[config.mk]
export PLATFORM = asap7
export DESIGN_NAME = reg_writeback
export DESIGN_NICKNAME = d
export VERILOG_FILES = /design/src/rtl/cpu_pkg.sv /design/src/rtl/wb_timeout_cnt.sv /design/src/rtl/reg_writeback.sv
export SDC_FILE = /design/constraint.sdc
export NUM_CORES = 1
export LEC_CHECK = 0
export ABC_AREA = 1
export BUFFER_PORTS_ARGS = -buffer_cell BUFx2_ASAP7_75t_R
export CAP_MARGIN = 20
export CORE_MARGIN = 1
export CORE_UTILIZATION = 53
export CORNER = TC
export CTS_BUF_LIST = BUFx8_ASAP7_75t_R BUFx16f_ASAP7_75t_R
export DETAILED_ROUTE_END_ITERATION = 16
export PLACE_DENSITY = 0.82
export SYNTH_ARGS = -nofsm -noshare
export SYNTH_HDL_FRONTEND = slang
export SYNTH_SLANG_ARGS = --single-unit
[constraint.sdc]
# times in ps, capacitances in fF
create_clock -name clk -period 260 [get_ports clk]
set_input_delay 13 -clock clk [delete_from_list [all_inputs] [get_ports clk]]
set_output_delay 13 -clock clk [all_outputs]
set_load 10 [all_outputs]
[src/rtl/cpu_pkg.sv]
// Shared CPU pipeline definitions: datapath widths, writeback select codes and
// writeback FSM states, used by the operand-select and writeback stages.
package cpu_pkg;

   localparam int DATA_W = 16;
   localparam int REG_AW = 3;

   typedef enum logic [1:0] {
      WB_ALU   = 2'b00,
      WB_LOAD  = 2'b01,
      WB_STORE = 2'b10,
      WB_NONE  = 2'b11
   } wb_sel_t;

   typedef enum logic {
      WB_IDLE = 1'b0,
      WB_MEM  = 1'b1
   } wb_state_t;

endpackage

[src/rtl/wb_timeout_cnt.sv]
// Memory-wait counter for the writeback stage: counts MEM cycles and flags
// the cycle that is the LIMIT-th wait without a ready.
module wb_timeout_cnt #(
   parameter int LIMIT = 15
) (
   input  logic clk,
   input  logic rst,
   input  logic clr,
   input  logic en,
   output logic expired
);

   logic [7:0] count;

   // NOTE: clocked state is assigned with <= so every register samples the
   // pre-edge values; blocking = here would create order-dependent races.
   always_ff @(posedge clk or negedge rst) begin
      if (!rst) begin
         count <= '0;
      end else if (clr) begin
         count <= '0;
      end else if (en) begin
         count <= count + 8'd1;
      end
   end

   // count holds the number of already-finished wait cycles
   assign expired = en && (count == 8'(LIMIT - 1));

endmodule

[src/rtl/reg_writeback.sv]
// Writeback stage: retires ALU results to the register file, runs load/store
// through the data-memory req/ready handshake with timeout, pulses en_out.
module reg_writeback #(
   parameter int DATA_W      = cpu_pkg::DATA_W,
   parameter int REG_AW      = cpu_pkg::REG_AW,
   parameter int MEM_TIMEOUT = 15
) (
   input  logic              clk,
   input  logic              rst,
   input  logic              en_in,
   input  logic [1:0]        wb_sel,
   input  logic [DATA_W-1:0] alu_result,
   input  logic [REG_AW-1:0] rd_addr_in,
   input  logic [DATA_W-1:0] store_data,
   input  logic [DATA_W-1:0] mem_rdata,
   input  logic              mem_ready,
   input  logic              err_clr,
   output logic              mem_req,
   output logic              mem_we,
   output logic [DATA_W-1:0] mem_addr,
   output logic [DATA_W-1:0] mem_wdata,
   output logic              reg_we,
   output logic [REG_AW-1:0] reg_waddr,
   output logic [DATA_W-1:0] reg_wdata,
   output logic              en_out,
   output logic              busy,
   output logic              err_timeout,
   output logic              err_overrun
);

   import cpu_pkg::*;

   wb_state_t         state_q, state_d;
   logic [REG_AW-1:0] rd_q, rd_d;
   logic              mem_req_d, mem_we_d, reg_we_d, en_out_d;
   logic [DATA_W-1:0] mem_addr_d, mem_wdata_d, reg_wdata_d;
   logic [REG_AW-1:0] reg_waddr_d;
   logic              err_timeout_d, err_overrun_d;
   logic              expired;

   wb_timeout_cnt #(.LIMIT(MEM_TIMEOUT)) u_timeout (
      .clk     (clk),
      .rst     (rst),
      .clr     (state_q == WB_IDLE),
      .en      (state_q == WB_MEM),
      .expired (expired)
   );

   // NOTE: every signal gets a default before the case so no path leaves it
   // unassigned, which would otherwise infer a latch.
   always_comb begin
      state_d       = state_q;
      rd_d          = rd_q;
      mem_req_d     = mem_req;
      mem_we_d      = mem_we;
      mem_addr_d    = mem_addr;
      mem_wdata_d   = mem_wdata;
      reg_we_d      = 1'b0;
      reg_waddr_d   = reg_waddr;
      reg_wdata_d   = reg_wdata;
      en_out_d      = 1'b0;
      err_timeout_d = err_clr ? 1'b0 : err_timeout;
      err_overrun_d = err_clr ? 1'b0 : err_overrun;

      case (state_q)
         WB_IDLE: begin
            if (en_in) begin
               case (wb_sel_t'(wb_sel))
                  WB_ALU: begin
                     reg_we_d    = 1'b1;
                     reg_waddr_d = rd_addr_in;
                     reg_wdata_d = alu_result;
                     en_out_d    = 1'b1;
                  end
                  WB_NONE: en_out_d = 1'b1;
                  WB_LOAD, WB_STORE: begin
                     state_d    = WB_MEM;
                     rd_d       = rd_addr_in;
                     mem_req_d  = 1'b1;
                     mem_we_d   = (wb_sel_t'(wb_sel) == WB_STORE);
                     mem_addr_d = alu_result;
                     if (wb_sel_t'(wb_sel) == WB_STORE) mem_wdata_d = store_data;
                  end
               endcase
            end
         end
         WB_MEM: begin
            if (en_in) err_overrun_d = 1'b1;
            // ready on the final wait cycle still completes normally
            if (mem_ready) begin
               state_d   = WB_IDLE;
               mem_req_d = 1'b0;
               en_out_d  = 1'b1;
               if (!mem_we) begin
                  reg_we_d    = 1'b1;
                  reg_waddr_d = rd_q;
                  reg_wdata_d = mem_rdata;
               end
            end else if (expired) begin
               state_d       = WB_IDLE;
               mem_req_d     = 1'b0;
               en_out_d      = 1'b1;
               err_timeout_d = 1'b1;
            end
         end
      endcase
   end

   always_ff @(posedge clk or negedge rst) begin
      if (!rst) begin
         state_q     <= WB_IDLE;
         rd_q        <= '0;
         mem_req     <= 1'b0;
         mem_we      <= 1'b0;
         mem_addr    <= '0;
         mem_wdata   <= '0;
         reg_we      <= 1'b0;
         reg_waddr   <= '0;
         reg_wdata   <= '0;
         en_out      <= 1'b0;
         busy        <= 1'b0;
         err_timeout <= 1'b0;
         err_overrun <= 1'b0;
      end else begin
         state_q     <= state_d;
         rd_q        <= rd_d;
         mem_req     <= mem_req_d;
         mem_we      <= mem_we_d;
         mem_addr    <= mem_addr_d;
         mem_wdata   <= mem_wdata_d;
         reg_we      <= reg_we_d;
         reg_waddr   <= reg_waddr_d;
         reg_wdata   <= reg_wdata_d;
         en_out      <= en_out_d;
         busy        <= (state_d == WB_MEM);
         err_timeout <= err_timeout_d;
         err_overrun <= err_overrun_d;
      end
   end

endmodule

* Yosys cells after proc, flatten, opt, wreduce, memory -nomap -nowiden
Index checks and enable logic that the tools add are counted.
** Storage, ports and cells
- Flip-flop bits (word level) :: 69
- Input bits :: 58
- Output and inout port bits :: 58
- Word-level logic and storage cells :: 71
** Cells by class
- Add/subtract/negate cells :: 1
- Equality and inequality tests :: 10
- Multiplexer cells :: 38
- Bitwise logic cells :: 1
- Reductions and logical operators :: 8
** Operator list (count)
- 2-to-1 mux 16 bit :: 4
- case mux 16 bit (2 select lines) :: 1
- 2-to-1 mux 1 bit :: 23
- 2-to-1 mux 3 bit :: 4
- != test 2 bit (second input constant) :: 5
- adder 8 x 1 -> 8 bit (second input constant) :: 1
- equality test 8 x 4 -> 1 bit (second input constant) :: 1
- 2-to-1 mux 8 bit :: 1
- case mux 1 bit (2 select lines) :: 4
- AND reduction 4 bit :: 2
- case mux 3 bit (2 select lines) :: 1
- AND reduction 3 bit :: 2
- equality test 2 bit (second input constant) :: 2
- OR reduction 2 bit :: 2
- != test 3 x 2 -> 1 bit (second input constant) :: 1
- equality test 2 x 1 -> 1 bit (second input constant) :: 1
- zero test 2 bit :: 1
- logical AND 1 bit :: 1
- NOT 1 bit :: 1

* Longest topological paths before layout
Gate-level depths: netlist (run 1).
- Depth after elaboration :: 5
- Mapped depth :: 7
- Gate-level depth less buffers :: 6

* Modules after synthesis
From an unflattened synthesis (run 1), not the netlist that was laid out.
** Unflattened totals
- Cell total of the unflattened synthesis :: 413
- Area total of the unflattened synthesis :: 57.766 um2
** By module, submodules not included
- reg_writeback :: instances 1, cells an instance 363, area an instance 50.316 um2, seq. area each 23.124 um2
- wb_timeout_cnt :: instances 1, cells an instance 50, area an instance 7.450 um2, seq. area each 3.033 um2

* Worst setup path before layout (run 1)
No wires, ideal clock.
- Kind :: reg2reg
- Start point :: register state_q
- End point :: register reg_wdata[6]
- Setup time :: 26.9 ps
- Arrival :: 197.5 ps
- Required time :: 233.1 ps
- Setup slack :: 35.6 ps
- Cell stages (with the launch flop) :: 8
- Buffers on the path :: 3
- Clock period less this slack :: 224.4 ps
- Cells stage by stage :: DFFASRHQNx1 BUFx6f INVx4 AND3x1 BUFx6f BUFx6f OAI21x1 OAI21x1
** On the way
- Longest elaborated chain between the ends :: 3
- Elaborated cells on any way between the ends :: 7
- Classes of those cells :: eq/ne: 4; mux: 1; bitwise: 1; reduce/logical: 1
** RTL lines
- start, declared :: RTL line reg_writeback.sv:33 : wb_state_t state_q, state_d;
- start signal, assigned :: RTL line reg_writeback.sv:125 : state_q <= state_d;
- NOT 1 bit (no source line)
- != test 2 bit (no source line)
- AND reduction 4 bit (no source line)
- end signal, assigned :: RTL line reg_writeback.sv:133 : reg_wdata <= reg_wdata_d;
- end, declared :: RTL line reg_writeback.sv:24 : output logic [DATA_W-1:0] reg_wdata,
Parallel ways exist; a longest one is shown, timed or not.
A chain may end at the register's enable or synchronous reset.

==> results of run 1 <==
==> timing repair <==
action / in CTS / in global routing
cloned: 0 / 0
setup buffers: 1 / 0
endpoints found under the setup margin: 1 / 1
pin swaps: 0 / 0
endpoints found under the hold margin: 126 / 7
resized for setup: 0 / 1
hold buffers: 86 / 7
==> routing by layer <==
| metal | global-route usage | up-vias |
|---|---|---|
| M1 | - | 1581 |
| M2 | 0.209 | 2180 |
| M3 | 0.210 | 251 |
| M4 | 0.0319 | 82 |
| M5 | 0.0472 | 0 |
| M6 | 0 | 0 |
| M7 | 0 | - |
==> stage by stage <==
step / hold slack (ps) / setup WS, ps
final: -13.1 / 10.9
after global routing: -0.205 / 4.94
after CTS: 0.460 / 12.1
after detailed placement: 29.2 / 19.2
after global placement: 27.9 / 23.6
after floorplan: -8.16 / 35.6
==> layout by cell type (no fill, tap or decap) <==
cell type,Yosys,final
BUFx2,7,207
DFFASRHQNx1,69,69
TIEHIx1,1,69
INVx1,67,67
OAI21x1,45,45
AO21x1,41,41
NOR2x1,29,29
NAND2x1,27,27
AND2x2,19,19
OA21x2,18,18
BUFx3,5,10
BUFx8,0,9
AND3x1,4,4
AOI21x1,4,4
INVx4,1,3
OR3x1,3,3
INVx3,0,3
BUFx6f,5,3
XNOR2x2,1,1
NAND2x2,1,1
AO22x1,1,1
OAI22x1,1,1
AND2x4,1,1
INVx6,0,1
INVx5,0,1
==> final cells by class <==
class	instances	area [um^2]	share of cell area
Tap cell	70	2.04	0.0284
Sequential cell	69	26.2	0.364
Clock buffer	9	1.57	0.0219
Multi-Input combinational cell	195	19.0	0.265
Timing Repair Buffer	220	16.4	0.228
Clock inverter	7	0.612	0.00852
Tie cell	69	3.02	0.0420
Inverter	68	3.02	0.0420
==> registers in the layout, indices dropped and copies added (netlist names), 3 cells and up <==
register and count:
mem_addr 16, mem_wdata 16, reg_wdata 16, u_timeout.count 8
rd_q 3, reg_waddr 3
==> critical path, cell delays in order (launching register included) <==
cell	delay (ps)
DFFASRHQNx1	72
INVx4	12
BUFx3	37
BUFx3	46
==> power breakdown <==
group	switching, mW	internal (mW)	total, mW	leakage (nW)
registers	0.0704	0.390	0.461	11.8
clock network	0.129	0.131	0.260	2.86
logic	0.465	0.210	0.675	34.8
total	0.664	0.731	1.40	49.5
==> how the worst max path moves through the flow <==
stage,startpoint,to,slack [ps],depth (start not counted)
detailed placement,state_q,reg_wdata[5],19,5
global placement,state_q,reg_wdata[4],24,5
finish,state_q,busy,11,3
CTS,state_q,busy,12,3
floorplan,state_q,reg_wdata[6],36,7
global route,state_q,busy,5,3
==> kinds of logic (layout without fill, tap and decap cells) <==
kind of cell	count (synthesis)	count (layout)
simple gates	84	84
flops	69	69
compound gates	110	110
other cells	1	69
buf+inv	88	304
xor+xnor	1	1
==> impl_metrics.csv, run 1 <==
group,metric,value,unit
run_status,outcome,"finished with violations",
run_status,violations,"negative hold slack",
logic_synthesis,synth_area,50.7,um^2
global_route,grt_pass1_wl,1.83,mm
cts,cts_buffers,9,
finish,nFillCells,420,
logic_synthesis,yosys-top-cells-area,"DFFASRHQNx1 (52%), OAI21x1 (10%), AO21x1 (7.1%), INVx1 (5.8%), NOR2x1 (5.0%)",
timing,finalCriticalPeriod,249,ps
logic_synthesis,ys_ff_latch,69,
global_route,grt.total_usage,0.101,
route,route.m4.wl,114,um
power_and_ir_drop,peakVddDrop,9.53,mV
cts,cts-root-buf,"BUFx8",
floorplan,num_io_pins,116,
route,wl_m2,378,um
power_and_ir_drop,p_per_area,19400,mW/mm^2
route,via_per_inst,5.79,
floorplan,fp.dieArea,139,um^2
logic_synthesis,yosys_warnings,1,
floorplan,fp.coreArea,91.9,um^2
timing,clock-skew-final,4.27,ps
logic_synthesis,synth_compound_gate_area_share,0.225,
floorplan,start_util,0.552,
global_route,grt_max_degree,70,
timing,slew_viol_final,0,
timing,setup_violations,0,
finish,drive_above_1_share,0.435,
logic_synthesis,synth_comb_area_leader,"compound AO/OA/AOI/OAI gates",
placement,dp_cells,597,
cts,cts_max_level,3,
cts,clk_pin_slew_worst_paths,17,ps
logic_synthesis,synth_top_area_cell,"DFFASRHQNx1",
route,routed_wl,1.15,mm
critical_path,worstPathArrival,236,ps
finish,finish.utilization,0.782,
logic_synthesis,yosys.area_share.simple,0.147,
placement,place_area,62.8,um^2
global_route,grt-ovfl-total,0,
placement,gp_congestion,0.551,
timing,rsz0062_at_grt,"false",
critical_path,crit_required,247,ps
timing,hold_viol,7,
critical_path,crit_fanout,26,
critical_path,r2r_cells,6,
logic_synthesis,synth-main-ff-cell,"DFFASRHQNx1",
logic_synthesis,avgSynthCellArea,0.144,um^2
finish,area_delta_synth_final,41.7,%
cts,clk_path_buf_depth,2,
critical_path,regToRegStartpoint,"state_q",
logic_synthesis,synth_top_cell_area_share,0.516,
route,first_pass_iters,4,
power_and_ir_drop,p_leak,49.5,nW
cts,tritoncts,"done",
logic_synthesis,synth_common_cells,"DFFASRHQNx1 (69), INVx1 (67), OAI21x1 (45)",
run,drv_cap,0,
timing,relSlewSlack,0.476,
logic_synthesis,synthAdderAreaFrac,0,
route,drc_errors,0,
placement,io_buffers,115,
cts,cts_sinks,69,
finish,layout.nets,690,
logic_synthesis,syn_inst,353,
critical_path,reg2reg_slack,13,ps
min_path,worstHoldPathType,"in -> async",
timing,hold_slack,-13.1,ps
route,wl_per_cell,1.63,um
logic_synthesis,synth_xor_area_frac,0.00316,
global_route,grt_pass1_vias,4049,
logic_synthesis,synthArstFlopShare,1.00,
floorplan,die_x,11.8,um
critical_path,endpoint_kind,"output pin",
cts,insertion_delay,55,ps
critical_path,cp-start-kind,"flop",
floorplan,placement_rows,35,
logic_synthesis,yosysMostFrequentCell,"DFFASRHQNx1",
logic_synthesis,ys_seq_area_frac,0.516,
power_and_ir_drop,total_power,1.40,mW
route,top_layer,"M5",
logic_synthesis,synthDistinctLibCells,22,
finish,layout.cells.non_filler,707,
route,drt_iter0_markers,70,
timing,max_freq,4.01,GHz
timing,tightest_slew,168,ps
critical_path,r2r-end,"mem_wdata[9]",
route,antenna_left,0,
floorplan,chipHeight,11.8,um
finish,stdcell_area,71.9,um^2
timing,finalSetupTns,0,ps
finish,antenna_cells,0,
route,vias,4094,
timing,finalCritPeriodShare,0.958,
placement,hpwlAfterDp,769,um
route,m3_wirelength,578,um
critical_path,criticalPathCategory,"reg -> out",
(Power assumes the default switching activity.)
==> run 2: changes to the inputs <==
--- a/config.mk
+++ b/config.mk
@@ -5,7 +5,7 @@
 export SDC_FILE = /design/constraint.sdc
 export NUM_CORES = 1
 export LEC_CHECK = 0
-export ABC_AREA = 1
+export ABC_AREA = 0
 export BUFFER_PORTS_ARGS = -buffer_cell BUFx2_ASAP7_75t_R
 export CAP_MARGIN = 20
 export CORE_MARGIN = 1
==> run 2 against run 1 <==
Compared with the run above:
- the flow now finishes without violations
- clock power hardly changed
- fmax is 4.6% higher
- die area is 3.9% lower
- final area is 7.3% lower
- via count is 6.6% lower
- sequential cell count stayed put
- area after synthesis is 4.7% lower
- global-route usage is 0.37 points lower
- clock skew is 1.3 ps lower
- largest cell class unchanged
==> impl_metrics.csv, run 2 <==
group,metric,value,unit
finish,layout_common_cells,"BUFx2 (155), DFFASRHQNx1 (69), TIEHIx1 (69)",
cts,tritoncts,"done",
logic_synthesis,synth_top_cell_area_share,0.541,
power_and_ir_drop,p_leak,48.2,nW
placement,gp_congestion,0.546,
route,wl_per_cell,1.64,um
power_and_ir_drop,combPwrFrac,0.489,
placement,hpwlAfterDp,782,um
critical_path,criticalPathCategory,"reg -> reg",
route,antenna_left,0,
finish,drive_above_1_share,0.475,
min_path,min_to,"mem_addr[3]",
floorplan,start_util,0.538,
timing,rsz0062_at_grt,"false",
logic_synthesis,synth_common_cells,"DFFASRHQNx1 (69), AO21x1 (67), INVx1 (62)",
critical_path,r2r-end,"u_timeout.count[7]",
timing,max_freq,4.20,GHz
route,drt_iter0_markers,78,
min_path,worstHoldPathType,"in -> reg",
finish,layout.nets,623,
global_route,grt_pass1_wl,1.71,mm
timing,worst_slack,21.7,ps
timing,finalCritPeriodShare,0.916,
finish,reg_top3,"mem_addr (16), mem_wdata (16), reg_wdata (16)",
timing,finalSetupTns,0,ps
critical_path,regToRegStartpoint,"u_timeout.count[0]",
timing,setup_violations,0,
global_route,grt_pass1_vias,3713,
finish,antenna_cells,0,
timing,hold_slack,1.43,ps
critical_path,r2r_cells,4,
route,via_per_inst,5.98,
global_route,grt.total_usage,0.0977,
floorplan,fp.coreArea,89.8,um^2
floorplan,chipHeight,11.5,um
logic_synthesis,ys_ff_latch,69,
logic_synthesis,syn_inst,333,
critical_path,crit_required,295,ps
power_and_ir_drop,p_sw,0.587,mW
timing,clock-skew-final,2.97,ps
power_and_ir_drop,power_frac_clock,0.199,
power_and_ir_drop,internal_power,0.719,mW
cts,insertion_delay,53,ps
cts,cts_buffers,9,
cts,clk_path_buf_depth,2,
timing,tightest_slew,104,ps
cts,cts_sinks,69,
logic_synthesis,synthDistinctLibCells,32,
logic_synthesis,yosys_warnings,1,
critical_path,worstPathArrival,273,ps
run,drv_cap,0,
timing,finalCriticalPeriod,238,ps
cts,clk_pin_slew_worst_paths,15,ps
cts,cts_max_level,3,
timing,relSlewSlack,0.676,
route,first_pass_iters,4,
logic_synthesis,synth-main-ff-cell,"DFFASRHQNx1",
run_status,outcome,"complete, no violations",
logic_synthesis,yosysMostFrequentCell,"DFFASRHQNx1",
min_path,holdCritStartpoint,"alu_result[3]",
floorplan,die_x,11.5,um
placement,dp_worst_setup_slack,25.4,ps
route,routed_wl,1.05,mm
cts,cts-root-buf,"BUFx8",
route,vias,3824,
critical_path,endpoint_kind,"flop",
power_and_ir_drop,pwr-share-seq,0.311,
critical_path,crit_fanout,5,
placement,io_buffers,115,
route,drc_errors,0,
logic_synthesis,ys_seq_area_frac,0.541,
min_path,whs_path_depth,3,
timing,slew_viol_final,0,
logic_synthesis,synthArstFlopShare,1.00,
logic_synthesis,synth_top_area_cell,"DFFASRHQNx1",
cts,postCtsSetupBuffers,0,
finish,area_delta_synth_final,37.9,%
logic_synthesis,synth_area,48.3,um^2
floorplan,fp.dieArea,133,um^2
global_route,grt-ovfl-total,0,
critical_path,reg2reg_slack,22,ps
global_route,grt_max_degree,52,
floorplan,num_io_pins,116,
logic_synthesis,yosys-top-cells-area,"DFFASRHQNx1 (54%), AO21x1 (12%), AND2x2 (8.7%), INVx1 (5.6%), OA21x2 (5.1%)",
floorplan,placement_rows,35,
critical_path,cp-start-kind,"flop",
timing,hold_viol,0,
power_and_ir_drop,peakVddDrop,7.39,mV
power_and_ir_drop,p_per_area,19600,mW/mm^2
power_and_ir_drop,swShare,0.449,
logic_synthesis,avgSynthCellArea,0.145,um^2
finish,layout_commonest_cell,"BUFx2",
==> run 2: power by group through the flow <==
stage	sequential (mW)	combinational [mW]	clock, mW
detailed placement	0.413	0.629	0
floorplan	0.410	0.497	0
finish	0.407	0.639	0.260
global placement	0.411	0.625	0
CTS	0.407	0.639	0.262
global route	0.410	0.660	0.272
==> run 2: cell type report <==
type	instances	area, um^2
clock buffer	11	1.92
sequential	69	26.2
multi-input combinational	183	17.7
fill	452	23.2
tap	70	2.04
timing repair buffer	170	12.7
clock inverter	5	0.306
inverter	63	2.78
tie	69	3.02
==> run 2: worst max-delay path: stages, from the launching register on <==
cell and delay, ps:
DFFASRHQNx1 61, OR4x2 57, OR4x1 46, XOR2x2 38, AND2x4 18
==> run 2: worst max path at each step <==
stage | start | endpoint | slack [ps] | cells past startpoint
2_1_floorplan | u_timeout.count[1] | u_timeout.count[7] | 10 | 4
6_report | u_timeout.count[0] | u_timeout.count[7] | 22 | 4
3_3_place_gp | u_timeout.count[0] | u_timeout.count[7] | 30 | 4
5_1_grt | state_q | mem_wdata[6] | 16 | 5
4_1_cts | u_timeout.count[0] | u_timeout.count[7] | 22 | 4
3_5_place_dp | state_q | mem_wdata[9] | 25 | 5
==> run 2: metal layers <==
metal,wire length (um),part of all wire,vias to the layer above,track usage
M1,-,-,1446,-
M3,497,0.47,314,0.186
M6,0,0,0,0
M5,41,0.039,0,0.0311
M2,349,0.33,2006,0.220
M7,0,0,-,0
M4,160,0.15,58,0.0476
==> run 2: timing repair <==
| item | 4_1_cts | 5_1_grt |
|---|---|---|
| setup endpoints to repair | 0 | 0 |
| resized for setup | 0 | 0 |
| hold endpoints to repair | 48 | 8 |
| hold buffers | 33 | 7 |
==> run 2: metrics by stage <==
stage               instances   util  instance area (um^2)  power [mW]
CTS                       633  0.736                  66.1        1.31
finish                    640  0.742                  66.6        1.31
floorplan                 401      -                  51.3       0.907
detailed placement        584  0.685                  61.5        1.04
global route              640  0.742                  66.6        1.34
global placement          584  0.685                  61.5        1.04
==> run 2: cells by family (layout without fill, tap and decap cells) <==
| kind of cell | after synthesis | in the layout | share of synthesized area |
|---|---|---|---|
| AO/OA/AOI/OAI | 100 | 100 | 0.199 |
| XOR/XNOR | 4 | 4 | 0.0133 |
| buffers and inverters | 80 | 249 | 0.0920 |
| flip-flops | 69 | 69 | 0.541 |
| other | 1 | 69 | 0.000905 |
| AND/OR/NAND/NOR | 79 | 79 | 0.154 |
==> run 3: changes to the inputs <==
==> constraint.sdc (replaced) <==
# times in ps, capacitances in fF
create_clock -name clk -period 259 [get_ports clk]
set_input_delay 12.95 -clock clk [delete_from_list [all_inputs] [get_ports clk]]
set_output_delay 12.95 -clock clk [all_outputs]
set_load 10 [all_outputs]
==> run 3 against run 2 <==
Compared with the run above:
- worst hold slack lost 1.0 ps
- sequential power is essentially flat
- via count shrank 0.44%
- routed wire length grew 0.76%
- die area is the same
- first-iteration DRC count grew 27%
- sequential share of layout area grew 0.086 points
- global-route usage grew 0.12 points
- clock power is essentially flat
- critical path depth is the same
- non-clock buffer count shrank 2
- clock skew shrank 0.34 ps
==> impl_metrics.csv, run 3 (synthesis gave the netlist of run 2 again) <==
group,metric,value,unit
power_and_ir_drop,power_frac_clock,0.199,
floorplan,die_x,11.5,um
route,vias,3807,
global_route,grt-ovfl-total,0,
finish,layout_commonest_cell,"BUFx2",
timing,worst_slack,21.8,ps
cts,cts-root-buf,"BUFx8",
timing,rsz0062_at_grt,"false",
critical_path,worstPathArrival,272,ps
floorplan,fp.dieArea,133,um^2
finish,stdcell_area,66.5,um^2
floorplan,chipHeight,11.5,um
critical_path,cp-start-kind,"flop",
floorplan,num_io_pins,116,
power_and_ir_drop,swShare,0.450,
placement,dp_cells,584,
placement,gp_congestion,0.546,
power_and_ir_drop,p_sw,0.590,mW
critical_path,path_cells,"OR4x2, OR4x1, XOR2x2, AND2x4",
cts,tritoncts,"done",
cts,insertion_delay,52,ps
global_route,grt_pass1_wl,1.73,mm
finish,reg_top3,"mem_addr (16), mem_wdata (16), reg_wdata (16)",
cts,clk_pin_slew_worst_paths,15,ps
timing,relSlewSlack,0.675,
timing,setup_violations,0,
placement,dp_worst_setup_slack,21.9,ps
global_route,grt.total_usage,0.0989,
critical_path,crit_slowest_cell,"DFFASRHQNx1",
critical_path,cpPeakStageDelay,60,ps
route,drc_errors,0,
critical_path,endpoint_kind,"flop",
timing,max_freq,4.22,GHz
timing,hold_viol,0,
route,first_pass_iters,2,
finish,nFillCells,470,
route,antenna_left,0,
finish,antenna_cells,0,
cts,clk_path_buf_depth,2,
finish,seqCellArea,26.2,um^2
critical_path,crit_required,294,ps
critical_path,path_buf_inv,0,
placement,io_buffers,115,
power_and_ir_drop,pwr-share-seq,0.311,
global_route,grt_pass1_vias,3677,
finish,area_delta_synth_final,37.6,%
route,drt_iter0_markers,99,
critical_path,path_delay_family,"simple AND/OR/NAND/NOR gates",
timing,slew_viol_final,0,
power_and_ir_drop,internal_power,0.721,mW
cts,cts_sinks,69,
route,routed_wl,1.06,mm
route,wl_m2,358,um
power_and_ir_drop,total_power,1.31,mW
finish,layout_common_cells,"BUFx2 (153), DFFASRHQNx1 (69), TIEHIx1 (69)",
timing,finalCriticalPeriod,237,ps
timing,tightest_slew,104,ps
timing,finalCritPeriodShare,0.916,
power_and_ir_drop,peakVddDrop,7.32,mV
timing,finalSetupTns,0,ps
power_and_ir_drop,combPwrFrac,0.489,
floorplan,placement_rows,35,
route,route.m4.wl,163,um
run,drv_cap,0,
power_and_ir_drop,p_per_area,19700,mW/mm^2
global_route,grt_max_degree,52,
placement,hpwlAfterDp,785,um
min_path,worstHoldPathType,"in -> reg",
route,via_per_inst,5.97,
critical_path,crit_fanout,5,
finish,layout.cells.non_filler,638,
finish,layout.nets,621,
critical_path,criticalPathCategory,"reg -> reg",
floorplan,start_util,0.538,
floorplan,fp.coreArea,89.8,um^2
route,wl_per_cell,1.66,um
timing,clock-skew-final,2.63,ps
finish,multi_input_area,17.7,um^2
cts,cts_buffers,9,
finish,drive_above_1_share,0.474,
route,m3_wirelength,493,um
run_status,outcome,"complete, no violations",
placement,place_area,61.5,um^2
power_and_ir_drop,p_leak,48.0,nW
cts,cts_max_level,3,
run 3: power groups by stage:
| stage | sequential, mW | clock [mW] | combinational (mW) |
|---|---|---|---|
| floorplan | 0.412 | 0 | 0.499 |
| global placement | 0.413 | 0 | 0.628 |
| detailed placement | 0.414 | 0 | 0.632 |
| CTS | 0.409 | 0.263 | 0.642 |
| global route | 0.412 | 0.274 | 0.661 |
| finish | 0.408 | 0.261 | 0.641 |
run 3: metrics by stage:
| step | hold slack, ps | util |
|---|---|---|
| 2_1_floorplan | -8.21 | - |
| 3_3_place_gp | 26.6 | 0.685 |
| 3_5_place_dp | 26.7 | 0.685 |
| 4_1_cts | 0.0976 | 0.737 |
| 5_1_grt | 0.0445 | 0.740 |
| 6_report | 0.397 | 0.740 |
run 3: cell type report:
class,count,share of cell area
sequential,69,0.393
multi-input combinational,183,0.266
timing repair buffer,168,0.189
tie,69,0.0454
inverter,63,0.0419
tap,70,0.0307
clock buffer,11,0.0289
clock inverter,5,0.00461
run 3: worst reg2reg max path: stages, from the launching register on:
cell         delay [ps]
DFFASRHQNx1          60
OR4x2                57
OR4x1                47
XOR2x2               38
AND2x4               18
run 3: worst paths after layout:
kind / start / to / slack [ps] / cells after the start
worst max register to register: u_timeout.count[0] / u_timeout.count[7] / 22 / 4
min in group asynchronous: rst / mem_addr[1] / 13 / 4
worst max-delay path: u_timeout.count[0] / u_timeout.count[7] / 22 / 4
worst min-delay path: alu_result[13] / mem_addr[13] / 0.4 / 3
worst min register to register: reg_waddr[1] / reg_waddr[1] / 60 / 1
max in group asynchronous: rst / u_timeout.count[6] / 207 / 4
run 3: routing by layer:
metal / share of wire / track usage / up-vias
M7: 0 / 0 / -
M2: 0.34 / 0.230 / 1973
M1: - / - / 1442
M5: 0.040 / 0.0289 / 0
M3: 0.47 / 0.188 / 338
M6: 0 / 0 / 0
M4: 0.15 / 0.0431 / 54
run 3: repair_timing:
item / 4_1_cts / 5_1_grt
hold buffers: 34 / 4
setup buffers: 0 / 0
resized for setup: 0 / 0
endpoints found under the hold margin: 49 / 7
